**config.mk**
```make
export PLATFORM = ihp-sg13g2
export DESIGN_NAME = rv32i_fetch_unit_flat
export DESIGN_NICKNAME = d
export VERILOG_FILES = /design/src/rtl/rv32i_fetch_unit_if.sv /design/src/rtl/rv32i_fetch_unit.sv /design/src/flat_wrapper.sv
export SDC_FILE = /design/constraint.sdc
export NUM_CORES = 1
export LEC_CHECK = 0
export BUFFER_PORTS_ARGS = -buffer_cell sg13g2_buf_2
export CORE_ASPECT_RATIO = 1.75
export CORE_MARGIN = 24
export CORE_UTILIZATION = 51
export DETAILED_ROUTE_END_ITERATION = 6
export PLACE_DENSITY = 0.8
export SETUP_SLACK_MARGIN = 0.2
export SYNTH_ARGS = -nofsm -noshare
export SYNTH_HDL_FRONTEND = slang
export SYNTH_SLANG_ARGS = --single-unit
```
**constraint.sdc**
```tcl
create_clock -name clk -period 1.73 [get_ports clk]
set_input_delay 0.2595 -clock clk [delete_from_list [all_inputs] [get_ports clk]]
set_output_delay 0.2595 -clock clk [all_outputs]
set_load 0.02 [all_outputs]
```
**src/rtl/rv32i_fetch_unit_if.sv**
```systemverilog
// Fetch-stage bus: ROM address/data, hazard and redirect inputs, IF/ID latch outputs.
interface rv32i_fetch_unit_if;
    logic [31:0] pc_o;
    logic [31:0] inst_i;
    logic        stall_i;
    logic        br_taken_i;
    logic [31:0] br_target_i;
    logic [31:0] if_id_pc_o;
    logic [31:0] if_id_inst_o;
    logic        if_id_valid_o;
    logic        misalign_o;
    logic        halted_o;

    modport master (
        output pc_o,
        input  inst_i,
        input  stall_i,
        input  br_taken_i,
        input  br_target_i,
        output if_id_pc_o,
        output if_id_inst_o,
        output if_id_valid_o,
        output misalign_o,
        output halted_o
    );

    modport slave (
        input  pc_o,
        output inst_i,
        output stall_i,
        output br_taken_i,
        output br_target_i,
        input  if_id_pc_o,
        input  if_id_inst_o,
        input  if_id_valid_o,
        input  misalign_o,
        input  halted_o
    );
endinterface

```
**src/rtl/rv32i_fetch_unit.sv**
```systemverilog
// RV32I instruction-fetch stage: PC generation, IF/ID latch, stall/redirect/trap handling
// and halt on running past the end of the instruction ROM.
module rv32i_fetch_unit #(
    parameter logic [31:0] RESET_PC  = 32'h0000_0000,
    parameter logic [31:0] TRAP_VEC  = 32'h0000_0300,
    parameter int          ROM_WORDS = 200,
    parameter logic [31:0] NOP_INST  = 32'h0000_0013
) (
    input  logic              clk,
    input  logic              rst,
    rv32i_fetch_unit_if.master bus
);
    localparam logic [1:0]  ST_WARM  = 2'd0;
    localparam logic [1:0]  ST_RUN   = 2'd1;
    localparam logic [1:0]  ST_HALT  = 2'd2;
    localparam logic [31:0] PC_LIMIT = 32'(ROM_WORDS * 4);

    logic [1:0]  state_q, state_d;
    logic [31:0] pc_q, pc_d;
    logic [31:0] if_id_pc_q, if_id_pc_d;
    logic [31:0] if_id_inst_q, if_id_inst_d;
    logic        if_id_valid_q, if_id_valid_d;
    logic        misalign_q, misalign_d;

    logic [31:0] pc_plus4_s;
    logic        target_misaligned_s;
    logic [31:0] redirect_pc_s;

    assign pc_plus4_s          = pc_q + 32'd4;
    assign target_misaligned_s = (bus.br_target_i[1:0] != 2'b00);
    assign redirect_pc_s       = target_misaligned_s ? TRAP_VEC : bus.br_target_i;

    // Next-state logic: redirect beats stall beats advance; WARM ignores everything.
    always_comb begin
        state_d       = state_q;
        pc_d          = pc_q;
        if_id_pc_d    = if_id_pc_q;
        if_id_inst_d  = if_id_inst_q;
        if_id_valid_d = if_id_valid_q;
        misalign_d    = 1'b0;
        case (state_q)
            ST_WARM: begin
                state_d = ST_RUN;
            end
            ST_RUN, ST_HALT: begin
                if (bus.br_taken_i) begin
                    pc_d          = redirect_pc_s;
                    if_id_pc_d    = pc_q;
                    if_id_inst_d  = NOP_INST;
                    if_id_valid_d = 1'b0;
                    misalign_d    = target_misaligned_s;
                    state_d       = (redirect_pc_s >= PC_LIMIT) ? ST_HALT : ST_RUN;
                end else if (bus.stall_i) begin
                    state_d = state_q;
                end else if (state_q == ST_RUN) begin
                    if (pc_q >= PC_LIMIT) begin
                        if_id_pc_d    = pc_q;
                        if_id_inst_d  = NOP_INST;
                        if_id_valid_d = 1'b0;
                        state_d       = ST_HALT;
                    end else begin
                        if_id_pc_d    = pc_q;
                        if_id_inst_d  = bus.inst_i;
                        if_id_valid_d = 1'b1;
                        pc_d          = pc_plus4_s;
                        // The last in-range word is still latched valid above.
                        state_d       = (pc_plus4_s >= PC_LIMIT) ? ST_HALT : ST_RUN;
                    end
                end else begin
                    if_id_pc_d    = pc_q;
                    if_id_inst_d  = NOP_INST;
                    if_id_valid_d = 1'b0;
                end
            end
            default: begin
                state_d = ST_WARM;
            end
        endcase
    end

    // State, PC and IF/ID registers with asynchronous active-low reset.
    always_ff @(posedge clk or negedge rst) begin
        if (!rst) begin
            state_q       <= ST_WARM;
            pc_q          <= RESET_PC;
            if_id_pc_q    <= 32'h0000_0000;
            if_id_inst_q  <= NOP_INST;
            if_id_valid_q <= 1'b0;
            misalign_q    <= 1'b0;
        end else begin
            state_q       <= state_d;
            pc_q          <= pc_d;
            if_id_pc_q    <= if_id_pc_d;
            if_id_inst_q  <= if_id_inst_d;
            if_id_valid_q <= if_id_valid_d;
            misalign_q    <= misalign_d;
        end
    end

    assign bus.pc_o          = pc_q;
    assign bus.if_id_pc_o    = if_id_pc_q;
    assign bus.if_id_inst_o  = if_id_inst_q;
    assign bus.if_id_valid_o = if_id_valid_q;
    assign bus.misalign_o    = misalign_q;
    assign bus.halted_o      = (state_q == ST_HALT);
endmodule

```
**src/flat_wrapper.sv**
```systemverilog
// flat-port wrapper written by rule: the top's interface ports become plain ports
module rv32i_fetch_unit_flat 
#(
    parameter logic [31:0] RESET_PC  = 32'h0000_0000,
    parameter logic [31:0] TRAP_VEC  = 32'h0000_0300,
    parameter int          ROM_WORDS = 200,
    parameter logic [31:0] NOP_INST  = 32'h0000_0013
)
  (clk, rst, bus_pc_o, bus_inst_i, bus_stall_i, bus_br_taken_i, bus_br_target_i, bus_if_id_pc_o, bus_if_id_inst_o, bus_if_id_valid_o, bus_misalign_o, bus_halted_o);
  rv32i_fetch_unit_if bus_i ();
  input  logic clk;
  input  logic rst;
  output wire logic [$bits(bus_i.pc_o)-1:0] bus_pc_o;
  input wire logic [$bits(bus_i.inst_i)-1:0] bus_inst_i;
  input wire logic [$bits(bus_i.stall_i)-1:0] bus_stall_i;
  input wire logic [$bits(bus_i.br_taken_i)-1:0] bus_br_taken_i;
  input wire logic [$bits(bus_i.br_target_i)-1:0] bus_br_target_i;
  output wire logic [$bits(bus_i.if_id_pc_o)-1:0] bus_if_id_pc_o;
  output wire logic [$bits(bus_i.if_id_inst_o)-1:0] bus_if_id_inst_o;
  output wire logic [$bits(bus_i.if_id_valid_o)-1:0] bus_if_id_valid_o;
  output wire logic [$bits(bus_i.misalign_o)-1:0] bus_misalign_o;
  output wire logic [$bits(bus_i.halted_o)-1:0] bus_halted_o;
  assign bus_pc_o = bus_i.pc_o;
  assign bus_i.inst_i = bus_inst_i;
  assign bus_i.stall_i = bus_stall_i;
  assign bus_i.br_taken_i = bus_br_taken_i;
  assign bus_i.br_target_i = bus_br_target_i;
  assign bus_if_id_pc_o = bus_i.if_id_pc_o;
  assign bus_if_id_inst_o = bus_i.if_id_inst_o;
  assign bus_if_id_valid_o = bus_i.if_id_valid_o;
  assign bus_misalign_o = bus_i.misalign_o;
  assign bus_halted_o = bus_i.halted_o;
  rv32i_fetch_unit #(.RESET_PC(RESET_PC), .TRAP_VEC(TRAP_VEC), .ROM_WORDS(ROM_WORDS), .NOP_INST(NOP_INST)) u_core (.clk(clk), .rst(rst), .bus(bus_i));
endmodule
```
**ihp-sg13g2_excerpts/config.mk**
```make
# Some lines of ihp-sg13g2/config.mk
# The design's config.mk overrides what is set with ?=.
export DONT_USE_CELLS += \
sg13g2_lgcp_1 \
sg13g2_sighold \
sg13g2_slgcp_1 \
sg13g2_dfrbp_2
export IO_PLACER_V ?= Metal2
export IO_PLACER_H ?= Metal3
export MIN_ROUTING_LAYER    ?= Metal2
export MAX_ROUTING_LAYER    ?= Metal5
```
**ihp-sg13g2_excerpts/tech.lef**
```lef
# Some lines of ihp-sg13g2/lef/sg13g2_tech.lef
LAYER Metal2
  TYPE ROUTING ;
  DIRECTION VERTICAL ;
  PITCH 0.48 ;
  WIDTH 0.20 ;
END Metal2
LAYER Metal3
  TYPE ROUTING ;
  DIRECTION HORIZONTAL ;
  PITCH 0.42 ;
  WIDTH 0.20 ;
END Metal3
LAYER Metal4
  TYPE ROUTING ;
  DIRECTION VERTICAL ;
  PITCH 0.48 ;
  WIDTH 0.20 ;
END Metal4
LAYER Metal5
  TYPE ROUTING ;
  DIRECTION HORIZONTAL ;
  PITCH 0.42 ;
  WIDTH 0.20 ;
END Metal5
# Some lines of ihp-sg13g2/lef/sg13g2_stdcell.lef
SITE CoreSite
  CLASS CORE ;
  SIZE 0.48 BY 3.78 ;
END CoreSite
```
**ihp-sg13g2_excerpts/setRC.tcl**
```tcl
# Some lines of ihp-sg13g2/setRC.tcl
# Resistance in kohm and capacitance in pF, per um of wire. Final timing uses extracted values instead.
set_layer_rc -layer Metal2 -resistance 2.53519E-03 -capacitance 1.69121E-04
set_layer_rc -layer Metal3 -resistance 1.54329E-03 -capacitance 1.82832E-04
set_layer_rc -layer Metal4 -resistance 6.31424E-04 -capacitance 1.66454E-04
set_layer_rc -layer Metal5 -resistance 6.84051E-04 -capacitance 8.57431E-05
set_wire_rc -signal -resistance 2.07259E-03 -capacitance 1.73072E-04
set_wire_rc -clock -resistance 2.48603E-03 -capacitance 1.44812E-04
```
**ihp-sg13g2_excerpts/cells.lib**
```liberty
/* Parts of the Liberty data used for synthesis and timing (excerpt, values as in the source).
   Cells: for some kinds of gate, the type with the most total area after synthesis (run 1). Some
   cells of the worst setup path after synthesis (run 1) are included. Delay tables are given for
   some arcs of that path. The other tables are samples, cut to their first index points. Everything
   else is left out. */
/* ihp-sg13g2/lib/sg13g2_stdcell_typ_1p20V_25C.lib */
library (sg13g2_stdcell_typ_1p20V_25C) {
  delay_model : table_lookup;
  capacitive_load_unit (1,pf);
  leakage_power_unit : "1pW";
  time_unit : "1ns";
  voltage_unit : "1V";
  nom_temperature : 25;
  nom_voltage : 1.2;
  operating_conditions (sg13g2_stdcell_typ_1p20V_25C) {
    process : 1;
    temperature : 25;
    voltage : 1.2;
  }
  power_lut_template (POWER_7x7ds1) {
    variable_1 : input_transition_time;
    variable_2 : total_output_net_capacitance;
  }
  lu_table_template (TIMING_DELAY_7x7ds1) {
    variable_1 : input_net_transition;
    variable_2 : total_output_net_capacitance;
  }
  power_lut_template (passive_POWER_7x1ds1) {
    variable_1 : input_transition_time;
  }
  cell (sg13g2_buf_8) {
    area : 23.5872;
    pin (X) {
      direction : "output";
      function : "A";
      timing () {
        related_pin : "A";
        timing_sense : positive_unate;
        timing_type : combinational;
        cell_rise (TIMING_DELAY_7x7ds1) {
          index_1 ("0.0186, 0.0966, 0.174, 0.3294, 0.6408, 1.263, 2.5074");
          index_2 ("0.001, 0.1872, 0.312, 0.5184, 0.864, 1.44, 2.4");
          values ( \
            "0.0558704, 0.128711, 0.172578, 0.244419, 0.365035, 0.565099, 0.898737", \
            "0.0936785, 0.167695, 0.211413, 0.283443, 0.403843, 0.604508, 0.938082", \
            "0.118276, 0.194256, 0.23788, 0.309986, 0.430223, 0.630608, 0.964049", \
            "0.153844, 0.234287, 0.277558, 0.348997, 0.468887, 0.668695, 1.00243", \
            "0.202884, 0.292883, 0.335451, 0.406911, 0.526009, 0.725633, 1.05896", \
            "0.269509, 0.377137, 0.419155, 0.489546, 0.608051, 0.806617, 1.13888", \
            "0.359444, 0.487487, 0.536873, 0.606497, 0.725066, 0.923544, 1.25452" \
          );
        }
      }
    }
    pin (A) {
      direction : "input";
      capacitance : 0.00856578;
      rise_capacitance : 0.00870885;
      fall_capacitance : 0.00842272;
    }
  }
  cell (sg13g2_dfrbpq_1) {
    area : 48.9888;
    cell_leakage_power : 510.516;
    pin (Q) {
      direction : "output";
      function : "IQ";
      timing () {
        related_pin : "CLK";
        timing_sense : non_unate;
        timing_type : rising_edge;
        cell_fall (TIMING_DELAY_7x7ds1) {
          index_1 ("0.0186, 0.0966, 0.174, 0.3294, 0.6408, 1.263, 2.5074");
          index_2 ("0.001, 0.0234, 0.039, 0.0648, 0.108, 0.18, 0.3");
          values ( \
            "0.154285, 0.209118, 0.243731, 0.300859, 0.396453, 0.555453, 0.820278", \
            "0.191894, 0.246853, 0.281603, 0.338701, 0.434144, 0.593605, 0.857955", \
            "0.217177, 0.272107, 0.306819, 0.363899, 0.459339, 0.618299, 0.883161", \
            "0.253708, 0.308658, 0.343414, 0.400468, 0.495945, 0.654813, 0.919667", \
            "0.304544, 0.359502, 0.394272, 0.451322, 0.546755, 0.705678, 0.97054", \
            "0.373717, 0.428682, 0.463415, 0.520528, 0.615938, 0.774976, 1.03977", \
            "0.460282, 0.51517, 0.549932, 0.607023, 0.702482, 0.861511, 1.12629" \
          );
        }
      }
    }
    pin (CLK) {
      direction : "input";
      capacitance : 0.00276968;
      rise_capacitance : 0.00296935;
      fall_capacitance : 0.00253673;
      internal_power () {
        rise_power (passive_POWER_7x1ds1) {
          index_1 ("0.0186, 0.0966");
          values ( \
            "0.0110468, 0.0106605" \
          );
        }
      }
    }
    pin (D) {
      direction : "input";
      capacitance : 0.00141962;
      rise_capacitance : 0.00140953;
      fall_capacitance : 0.00142972;
    }
    pin (RESET_B) {
      direction : "input";
      capacitance : 0.00508666;
      rise_capacitance : 0.00509659;
      fall_capacitance : 0.00507838;
    }
    ff (IQ,IQN) {
      clear : "RESET_B'";
      clocked_on : "CLK";
      next_state : "D";
    }
  }
  cell (sg13g2_mux2_1) {
    area : 18.144;
    cell_leakage_power : 246.339;
    pin (X) {
      direction : "output";
      function : "(!S*A0)+(S*A1)";
    }
    pin (A0) {
      direction : "input";
      capacitance : 0.00278055;
      rise_capacitance : 0.00282301;
      fall_capacitance : 0.00273808;
    }
    pin (A1) {
      direction : "input";
      capacitance : 0.00288461;
      rise_capacitance : 0.0029269;
      fall_capacitance : 0.00284232;
    }
    pin (S) {
      direction : "input";
      capacitance : 0.00505031;
      rise_capacitance : 0.00509659;
      fall_capacitance : 0.00500403;
    }
  }
  cell (sg13g2_nand2_1) {
    area : 7.2576;
    cell_leakage_power : 81.2456;
    pin (Y) {
      direction : "output";
      function : "!(A*B)";
    }
    pin (A) {
      direction : "input";
      capacitance : 0.00288593;
      rise_capacitance : 0.00292764;
      fall_capacitance : 0.00284422;
    }
    pin (B) {
      direction : "input";
      capacitance : 0.00297812;
      rise_capacitance : 0.00309603;
      fall_capacitance : 0.0028602;
    }
  }
  cell (sg13g2_o21ai_1) {
    area : 9.072;
    cell_leakage_power : 126.64;
    pin (Y) {
      direction : "output";
      function : "!((A1+A2)*B1)";
      internal_power () {
        related_pin : "B1";
        rise_power (POWER_7x7ds1) {
          index_1 ("0.0186, 0.0966, 0.174");
          index_2 ("0.001, 0.0234");
          values ( \
            "0.00172614, 0.00224959", \
            "0.00156982, 0.00200902", \
            "0.00172095, 0.00186158" \
          );
        }
      }
    }
    pin (A1) {
      direction : "input";
      capacitance : 0.00337155;
      rise_capacitance : 0.00346418;
      fall_capacitance : 0.00327892;
    }
    pin (A2) {
      direction : "input";
      capacitance : 0.0033406;
      rise_capacitance : 0.00352754;
      fall_capacitance : 0.00315366;
    }
    pin (B1) {
      direction : "input";
      capacitance : 0.00320963;
      rise_capacitance : 0.00329962;
      fall_capacitance : 0.00311964;
    }
  }
}
```
The excerpt's cells in the synthesized netlist (run 1)
Instances and area: dfrbpq_1 (count 96, total area 4702.9 um^2); o21ai_1 (count 62, total area 562.5 um^2); mux2_1 (count 24, total area 435.5 um^2); nand2_1 (count 60, total area 435.5 um^2); buf_8 (count 2, total area 47.2 um^2); other types (27) (count 198, total area 1906.6 um^2); total (count 442, total area 8090.1 um^2).

Worst setup path after synthesis (run 1), arc by arc
OpenSTA, ideal clock, no wires.

Path kind: reg-to-reg. Launch clock arrival: 0.0000 ns.

Arc by arc: dfrbpq_1 (timing arc CLK->Q, edges rise->fall, input transition 0.0000 ns, fanout 6, output load 0.0340 pF, arc delay 0.2236 ns); nor4_1 (timing arc A->Y, edges fall->rise, input transition 0.1101 ns, fanout 1, output load 0.0031 pF, arc delay 0.1693 ns); nand4_1 (timing arc B->Y, edges rise->fall, input transition 0.1233 ns, fanout 3, output load 0.0114 pF, arc delay 0.1911 ns); nor4_2 (timing arc A->Y, edges fall->rise, input transition 0.1694 ns, fanout 10, output load 0.0366 pF, arc delay 0.3683 ns); or2_1 (timing arc B->X, edges rise->rise, input transition 0.3620 ns, fanout 1, output load 0.0087 pF, arc delay 0.1662 ns); buf_8 (timing arc A->X, edges rise->rise, input transition 0.0556 ns, fanout 10, output load 0.0631 pF, arc delay 0.0983 ns); buf_16 (timing arc A->X, edges rise->rise, input transition 0.0458 ns, fanout 10, output load 0.0388 pF, arc delay 0.0766 ns); mux2_1 (timing arc S->X, edges rise->fall, input transition 0.0248 ns, fanout 1, output load 0.0014 pF, arc delay 0.1425 ns).

Data arrival time: 1.4360 ns. Data required time: 1.6077 ns. Setup slack: 0.1717 ns.

==> flow_summary.ini, run 1 <==
[sta]
slew_headroom_pct = 85.5
hold_viol_final = 0
hold_ws_ns = 0.103
fin_skew_ns = 0.0297
drv_fanout = 1
slew_violations = 0
setup_viol = 0
period_minus_slack_ns = 1.53
post-route-period-util_pct = 88.4
worst_slack_ns = 0.201
fin_setup_tns_ns = 0
worst_pin_slew_ns = 0.365
rsz0062_at_grt = yes
fmax_mhz = 654

[global_route]
grt_use_total_pct = 9.49
grt-busiest-layer = Metal2
grt_first_pass_wirelength_um = 31000
metal4_usage_pct = 0.570
grt_start_max_net_pins = 17
grt_pass1_vias = 4176
metal2_usage_pct = 24.2
gr-usage-metal3_pct = 14.3
antenna_found_initial = 0
grt_overflow = 0

[drt]
first_pass_iters = 5
via_count = 4142
metal3_wirelength_um = 9270
wl_per_cell_um = 32.7
dr_wl_metal4_um = 1110
drt_iter0_markers = 289
ant_nets = 0
route.detailed.drc = 0
drt-metal2-wl_um = 11300
vias_per_cell = 6.24
routed_wl_um = 21700

[synthesis]
yosysTopAreaCell = dfrbpq_1
synth_seq_cells = 96
syn_area_per_cell_um2 = 18.3
synth_cells = 442
netlist_area_um2 = 8090
synth_cell_types = 32
synthMuxAreaShare_pct = 7.85
synth.yosys.seq_area_share_pct = 58.1
synth-compound-area-share_pct = 11.4
synth_xor_area_share_pct = 0.179
synth.top_cell.area_share_pct = 58.1
ys_warn_count = 1
synth_comb_area_leader = simple AND/OR/NAND/NOR gates
synth-simple-area-share_pct = 16.0
ys_top_cells_by_area = dfrbpq_1 (58%), o21ai_1 (7.0%), nand2_1 (5.4%)

[final_layout]
final_cell_area_um2 = 10600
syn_to_final_growth_pct = 31.1
final_layout_size_suffix_gt1_share_pct = 31.9
layout.nets = 734
n_antenna_cell = 0

[worst_setup_path]
cp_slowest_cell = dfrbpq_1
critPathTopFamily = simple AND/OR/NAND/NOR gates
path_buf_inv = 2
crit_type = flop to flop
cp-start-kind = flop
path_common_cell = nor4_2
worstPathArrival_ns = 1.69
cp_cell_sequence = nor4_2, nand4_1, nor4_2, buf_1, or2_1, buf_4, mux2_2
cpPeakStageDelay_ns = 0.24
critPathCaptureType = flop
cp.required_ns = 1.89
crit_fanout = 8

[place]
dp_hpwl_um = 17700
placed_area_um2 = 9750
gp_congestion = 0.582
io_buffers = 162
dp_slack_ns = 0.161

[flow_run]
cap_violations = 0

[floorplan]
die_area_um2 = 30700
taps = 0
initial_core_util_pct = 52.4
die_h_um = 215
die_w_um = 143
rows = 43
ioPinCount = 167
core_area_um2 = 15400

[cts]
clk_latency_ns = 0.31
ctsHoldBuffers = 0
cts_buffer_depth = 2
clock_sinks = 96
cts_tree = done
cts_buffers = 17
cts-root-buf = buf_8
htree_num_levels = 4
clkTransAtPathRegs_ns = 0.03

[power_and_ir_drop]
pwr-share-seq_pct = 47.7
p_int_mw = 6.28
power_leakage_nw = 381
powerDensity_nw_per_um2 = 814
net-switching-power_mw = 2.35
pwr-share-comb_pct = 28.8
max-vdd-ir-drop_mv = 6.68
totalPowerFinal_mw = 8.63
power.share.switching_pct = 27.3
share_clk_of_total_power_pct = 23.4

[run_status]
status = finished with violations
failed_checks = fanout limit

[hold_path]
min-delay-path-class = primary input to flop
[kinds of logic (layout without fill, tap and decap cells)]
| family | after synthesis | after routing |
|---|---|---|
| and+or+nand+nor | 147 | 147 |
| DFF | 96 | 96 |
| AOI/OAI and AO/OA | 94 | 94 |
| buffers and inverters | 69 | 288 |
| muxes | 34 | 34 |
| other | 1 | 4 |
| xor gates and xnor gates | 1 | 1 |
[final timing paths]
kind,start,end,slack (ns),depth (start not counted)
max in group asynchronous,rst,u_core.bus.pc_o[11]$_DFFE_PN0P_,0.98,3
min,bus_inst_i[0],u_core.bus.if_id_inst_o[0]$_DFFE_PN1P_,0.10,2
min reg2reg,u_core.bus.if_id_pc_o[8]$_DFFE_PN0P_,u_core.bus.if_id_pc_o[8]$_DFFE_PN0P_,0.28,2
min in group asynchronous,rst,u_core.bus.if_id_inst_o[23]$_DFFE_PN0P_,0.17,1
max reg2reg,u_core.bus.pc_o[19]$_DFFE_PN0P_,u_core.bus.pc_o[12]$_DFFE_PN0P_,0.20,7
max,u_core.bus.pc_o[19]$_DFFE_PN0P_,u_core.bus.pc_o[12]$_DFFE_PN0P_,0.20,7
[cell usage in the layout (no fill, tap or decap), types with 10 or more instances in the layout]
cell type and n:
a21oi_1 13, and2_1 19, buf_1 55, buf_16 16
buf_2 168, dfrbpq_1 92, inv_1 45, mux2_1 24
mux2_2 10, nand2_1 60, nor2_1 16, nor4_1 10
o21ai_1 62
[through the flow]
| step | util, % | instances |
|---|---|---|
| floorplan | - | 445 |
| global placement | 63.1 | 640 |
| detailed placement | 63.1 | 640 |
| CTS | 68.1 | 659 |
| global route | 68.7 | 664 |
| finish | 68.7 | 664 |
[repair_timing]
action | in CTS | in global routing
endpoints found under the setup margin | 14 | 49
setup buffers | 2 | 5
gates resized for setup | 0 | 12
pin swaps | 2 | 4
[routing by layer]
metal / up-vias / part of all wire, %
Metal5: - / 0
Metal4: 0 / 5.1
Metal3: 167 / 43
Metal2: 1938 / 52
Metal1: 2037 / -
[Yosys cell counts (all sizes together)]
cell and n:
nand4 9, nor4 15, and2 19, xor2 1, nand2 61, nor2 17, nand3b 1, a21oi 13
a21o 3, or3 1, nor2b 3, nor3 6, nand2b 2, nand3 5, mux2 34, and4 3
o21ai 62, a221oi 8, inv 45, tielo 1, or2 3, dfrbpq 96, and3 2, a22oi 8
buf 24
[sequential cells by signal (all words and copies together), names as in the netlist]
register	flops
u_core.bus.misalign_o	1
u_core.bus.if_id_inst_o	32
u_core.bus.pc_o	30
u_core.state_q	2
u_core.bus.if_id_pc_o	30
u_core.bus.if_id_valid_o	1
[power by group through the flow]
stage | registers, mW | clock network, mW | logic, mW
2_1_floorplan | 4.40 | 0 | 1.21
3_3_place_gp | 4.11 | 0 | 2.37
3_5_place_dp | 4.13 | 0 | 2.42
4_1_cts | 4.11 | 2.03 | 2.45
5_1_grt | 4.17 | 2.11 | 2.68
6_report | 4.12 | 2.02 | 2.49
[area by class of cell]
type | count | area, µm²
Multi-Input combinational cell | 276 | 2900
Clock buffer | 17 | 749
Inverter | 45 | 245
Timing Repair Buffer | 226 | 1970
Fill cell | 726 | 4840
Tie cell | 4 | 29.0
Sequential cell | 96 | 4710
Note: power is estimated with default switching activity, not from simulation.
==> run 2: changes to the inputs <==
--- a/config.mk
+++ b/config.mk
@@ -7,10 +7,9 @@
 export LEC_CHECK = 0
 export BUFFER_PORTS_ARGS = -buffer_cell sg13g2_buf_2
 export CORE_ASPECT_RATIO = 1.75
-export CORE_MARGIN = 24
-export CORE_UTILIZATION = 51
+export CORE_UTILIZATION = 50
 export DETAILED_ROUTE_END_ITERATION = 6
-export PLACE_DENSITY = 0.8
+export PLACE_DENSITY = 0.9
 export SETUP_SLACK_MARGIN = 0.2
 export SYNTH_ARGS = -nofsm -noshare
 export SYNTH_HDL_FRONTEND = slang
==> run 2 against run 1 <==
The flow still finishes with violations (fanout limit). Core utilization down 0.84 points. Sequential share of layout area is 0.59 points lower. Die area fell by 13%.
==> flow_summary.ini, run 2 (synthesized netlist as in run 1, its figures left out) <==
[floorplan]
core_area_um2 = 15900
rows = 44
initial_core_util_pct = 50.9
ioPinCount = 167
die_h_um = 203
taps = 0
die_w_um = 131
die_area_um2 = 26700

[power_and_ir_drop]
pwr-share-comb_pct = 29.5
net-switching-power_mw = 2.41
power_leakage_nw = 416
p_int_mw = 6.32
power.share.switching_pct = 27.6
max-vdd-ir-drop_mv = 8.82
powerDensity_nw_per_um2 = 810
share_clk_of_total_power_pct = 23.1
pwr-share-seq_pct = 47.4

[worst_setup_path]
cp_cell_sequence = nor4_2, nand4_1, buf_2, nor4_2, or2_2, buf_1, mux2_2
cpPeakStageDelay_ns = 0.22
reg2reg_from = u_core.bus.pc_o[23]$_DFFE_PN0P_
path_common_cell = nor4_2
worstPathArrival_ns = 1.66
cp.required_ns = 1.90
cp_slowest_cell = dfrbpq_1
crit_fanout = 6
crit_type = flop to flop
critical_path.startpoint = u_core.bus.pc_o[23]$_DFFE_PN0P_
cp-start-kind = flop
worstRegToRegCells = 7
critPathCaptureType = flop

[run_status]
status = finished with violations
failed_checks = fanout limit

[hold_path]
min-delay-path-class = primary input to flop
min_path_cells = 2
hp-start = bus_inst_i[4]

[place]
gp_congestion = 0.587
dp_slack_ns = 0.0929
dp_hpwl_um = 17200
dp_cells = 642
placed_area_um2 = 9770
io_buffers = 162

[final_layout]
fillers = 675
largest_reg_flops = 32
n_antenna_cell = 0
final_cell_mix = buf_2 (168), dfrbpq_1 (86), o21ai_1 (62)
final_cells = 672
final_common_cell = buf_2
layout.nets = 742
final_layout_size_suffix_gt1_share_pct = 33.5
final_cell_area_um2 = 10800
syn_to_final_growth_pct = 33.2

[sta]
worst_pin_slew_ns = 0.340
post-route-period-util_pct = 85.8
hold_viol_final = 0
fin_setup_tns_ns = 0
fmax_mhz = 674
worst_slack_ns = 0.246
slew_violations = 0
fin_skew_ns = 0.00692
hold_ws_ns = 0.118
slew_headroom_pct = 86.5
drv_fanout = 1
rsz0062_at_grt = no
setup_viol = 0
period_minus_slack_ns = 1.48

[cts]
clk_latency_ns = 0.29
cts-root-buf = buf_8
clkTransAtPathRegs_ns = 0.03
clock_sinks = 96
htree_num_levels = 4
cts_buffers = 17
cts_buffer_depth = 2
cts_tree = done
ctsHoldBuffers = 0

[global_route]
antenna_found_initial = 0
grt_use_total_pct = 10.9
grt_overflow = 0
grt_pass1_vias = 4247
grt_start_max_net_pins = 17
grt_first_pass_wirelength_um = 31700

[drt]
metal3_wirelength_um = 8470
first_pass_iters = 4
route.detailed.drc = 0
ant_nets = 0
wl_per_cell_um = 32.5
drt-metal2-wl_um = 11700
via_count = 4398
vias_per_cell = 6.54
drt_iter0_markers = 342
highest_layer = Metal5
dr_wl_metal4_um = 1730
routed_wl_um = 21900

[flow_run]
cap_violations = 0
-- run 2: cell types whose count changed in the layout (fill, tap and decap cells not counted), moves of 2 or more --
cell,before,now
and4_2,2,0
dfrbpq_2,4,10
and4_1,1,3
buf_1,55,57
dfrbpq_1,92,86
nor4_1,10,8
buf_8,1,5
buf_4,3,5
nor4_2,5,7
-- run 2: power by group through the flow --
stage / Clock [mW] / Combinational (mW) / Sequential, mW
after floorplan: 0 / 1.21 / 4.40
after global placement: 0 / 2.34 / 4.09
after detailed placement: 0 / 2.41 / 4.12
after CTS: 2.04 / 2.48 / 4.11
after global routing: 2.11 / 2.76 / 4.18
final: 2.02 / 2.57 / 4.14
-- run 2: cell type report --
type,count,area (µm²),area share [%]
Inverter,45,245,2.27
Tie cell,4,29.0,0.269
Timing Repair Buffer,234,2100,19.5
Sequential cell,96,4720,43.8
Multi-Input combinational cell,276,2920,27.1
Clock buffer,17,749,6.96
-- run 2: through the flow --
stage | util (%) | power, mW
finish | 67.8 | 8.73
global route | 67.8 | 9.05
CTS | 66.6 | 8.63
detailed placement | 61.5 | 6.53
global placement | 61.5 | 6.43
floorplan | - | 5.60
-- run 2: metal layers --
layer / global-route usage (%) / vias up
Metal5: 0 / -
Metal2: 31.0 / 2088
Metal3: 14.3 / 263
Metal1: - / 2045
Metal4: 0.598 / 2
-- run 2: critical path: cells and delay by family, from the launching register on --
family	cells	cell delay (ns)
muxes	1	0.21
DFF	1	0.22
and+or+nand+nor	4	0.67
buffers and inverters	2	0.28
-- run 2: final timing paths --
kind | end | slack (ns)
worst min-delay path | u_core.bus.if_id_inst_o[4]$_DFFE_PN1P_ | 0.12
min in group asynchronous | u_core.bus.if_id_inst_o[23]$_DFFE_PN0P_ | 0.20
worst max-delay path | u_core.bus.pc_o[2]$_DFFE_PN0P_ | 0.25
max in group asynchronous | u_core.state_q[1]$_DFFE_PN0P_ | 0.96
worst min register to register | u_core.bus.if_id_inst_o[29]$_DFFE_PN0P_ | 0.29
worst max register to register | u_core.bus.pc_o[2]$_DFFE_PN0P_ | 0.25
-- run 2: what timing repair did --
action | 4_1_cts | 5_1_grt
endpoints found under the hold margin | 0 | 0
gates resized for setup | 2 | 26
setup buffers | 6 | 7
pin swaps | 3 | 5
endpoints found under the setup margin | 43 | 48
==> run 3: changes to the inputs <==
--- a/config.mk
+++ b/config.mk
@@ -7,6 +7,7 @@
 export LEC_CHECK = 0
 export BUFFER_PORTS_ARGS = -buffer_cell sg13g2_buf_2
 export CORE_ASPECT_RATIO = 1.75
+export CORE_MARGIN = 25
 export CORE_UTILIZATION = 50
 export DETAILED_ROUTE_END_ITERATION = 6
 export PLACE_DENSITY = 0.9
==> run 3 against run 2 <==
The run still ends with fanout limit unresolved. Core utilization decreased by 0.27 points. Critical path type unchanged. Combinational power increased by 2%. Critical endpoint is now u_core.bus.pc_o[21]$_DFFE_PN0P_. Via count increased by 0.82%. Highest routed layer is now Metal4. Register-to-register slack about the same. Final cell count unchanged. Critical path depth unchanged. Largest cell class unchanged. Sequential power about the same.
==> flow_summary.ini, run 3 (synthesized netlist as in run 1, its figures left out) <==
[power_and_ir_drop]
powerDensity_nw_per_um2 = 815
totalPowerFinal_mw = 8.75
max-vdd-ir-drop_mv = 7.15
power_leakage_nw = 415

[sta]
worst_pin_slew_ns = 0.358
period_minus_slack_ns = 1.48
hold_viol_final = 0
rsz0062_at_grt = no
slew_violations = 0
drv_fanout = 1
fin_setup_tns_ns = 0
fmax_mhz = 675
slew_headroom_pct = 85.7
hold_ws_ns = 0.119
fin_skew_ns = 0.00434
post-route-period-util_pct = 85.6
setup_viol = 0

[global_route]
grt_first_pass_wirelength_um = 32400
metal2_usage_pct = 26.2
metal4_usage_pct = 0.343
grt_use_total_pct = 9.43
grt_pass1_vias = 4069
gr-usage-metal3_pct = 12.8
grt_start_max_net_pins = 17
grt-busiest-layer = Metal2
antenna_found_initial = 0
grt_overflow = 0

[place]
gp_congestion = 0.587
io_buffers = 162
dp_cells = 645
dp_hpwl_um = 18000

[final_layout]
final_layout_size_suffix_gt1_share_pct = 32.4
layout.nets = 742
syn_to_final_growth_pct = 32.6
final_common_cell = buf_2
post-route-util_pct = 67.5
largest_reg_flops = 32
final_cells = 672
final_cell_mix = buf_2 (170), dfrbpq_1 (92), o21ai_1 (62)
n_antenna_cell = 0

[cts]
clkTransAtPathRegs_ns = 0.03
htree_num_levels = 4
cts-root-buf = buf_8
cts_tree = done
ctsHoldBuffers = 0
clk_latency_ns = 0.29
cts_buffers = 17
cts_buffer_depth = 2
clock_sinks = 96

[flow_run]
cap_violations = 0

[worst_setup_path]
cp.required_ns = 1.90
worstPathArrival_ns = 1.66
crit_fanout = 8
cp-start-kind = flop
crit_type = flop to flop
critPathCaptureType = flop

[floorplan]
die_area_um2 = 31900
ioPinCount = 167
initial_core_util_pct = 50.9
core_area_um2 = 15900
die_h_um = 218
rows = 44
die_w_um = 146
taps = 0

[drt]
routed_wl_um = 23000
first_pass_iters = 4
vias_per_cell = 6.60
drt_iter0_markers = 372
ant_nets = 0
route.detailed.drc = 0
via_count = 4434
wl_per_cell_um = 34.2

[run_status]
failed_checks = fanout limit
status = finished with violations

[hold_path]
min-delay-path-class = primary input to flop
## run 3: cell types whose count changed in the layout (fill, tap and decap cells not counted)
cell      delta
buf_8        -1
and4_1       -1
buf_2        +2
buf_4        -3
dfrbpq_1     +6
buf_1        +2
and4_2       +1
dfrbpq_2     -6
## run 3: final cells by class
class | instances | area [µm²]
fillers | 691 | 5160
flip-flops and latches | 96 | 4710
multi-input cells | 276 | 2930
repair buffers | 234 | 2070
clock buffers | 17 | 749
inverters | 45 | 245
tie cells | 4 | 29.0
## run 3: worst paths after layout
check	end	depth (start not counted)	from	slack [ns]
min in group asynchronous	u_core.bus.if_id_inst_o[14]$_DFFE_PN0P_	1	rst	0.20
max reg2reg	u_core.bus.pc_o[21]$_DFFE_PN0P_	7	u_core.bus.pc_o[22]$_DFFE_PN0P_	0.25
max	u_core.bus.pc_o[21]$_DFFE_PN0P_	7	u_core.bus.pc_o[22]$_DFFE_PN0P_	0.25
min reg2reg	u_core.bus.if_id_pc_o[30]$_DFFE_PN0P_	2	u_core.bus.if_id_pc_o[30]$_DFFE_PN0P_	0.29
min	u_core.bus.if_id_inst_o[0]$_DFFE_PN1P_	2	bus_inst_i[0]	0.12
max in group asynchronous	u_core.bus.if_id_pc_o[7]$_DFFE_PN0P_	4	rst	0.91
## run 3: through the flow
stage	worst slack (ns)	instance area (µm²)
finish	0.249	10700
global route	0.153	10700
CTS	0.198	10600
detailed placement	0.138	9820
global placement	0.227	9820
floorplan	0.218	8110
## run 3: repair_timing
action	CTS	global route
setup endpoints to repair	43	60
pin swaps	1	8
setup buffers	1	9
gates resized for setup	2	16
## run 3: layer usage
layer   wire length (µm)  part of all wire (%)  vias to the layer above
Metal1                 -                     -                     2060
Metal2             12200                    53                     2132
Metal5                 0                     0                        -
Metal4              1650                   7.2                        0
Metal3              9110                    40                      242
## run 3: critical path, stage by stage, from the launching register on
cell and delay (ns):
dfrbpq_2 0.21, nor4_2 0.17, nand4_1 0.15, buf_2 0.12, nor4_2 0.22, or2_2 0.20
buf_8 0.11, mux2_2 0.18
## run 3: power by group
| group | internal (mW) | switching (mW) |
|---|---|---|
| Combinational | 1.12 | 1.48 |
| Clock | 1.38 | 0.640 |
| Sequential | 3.83 | 0.294 |
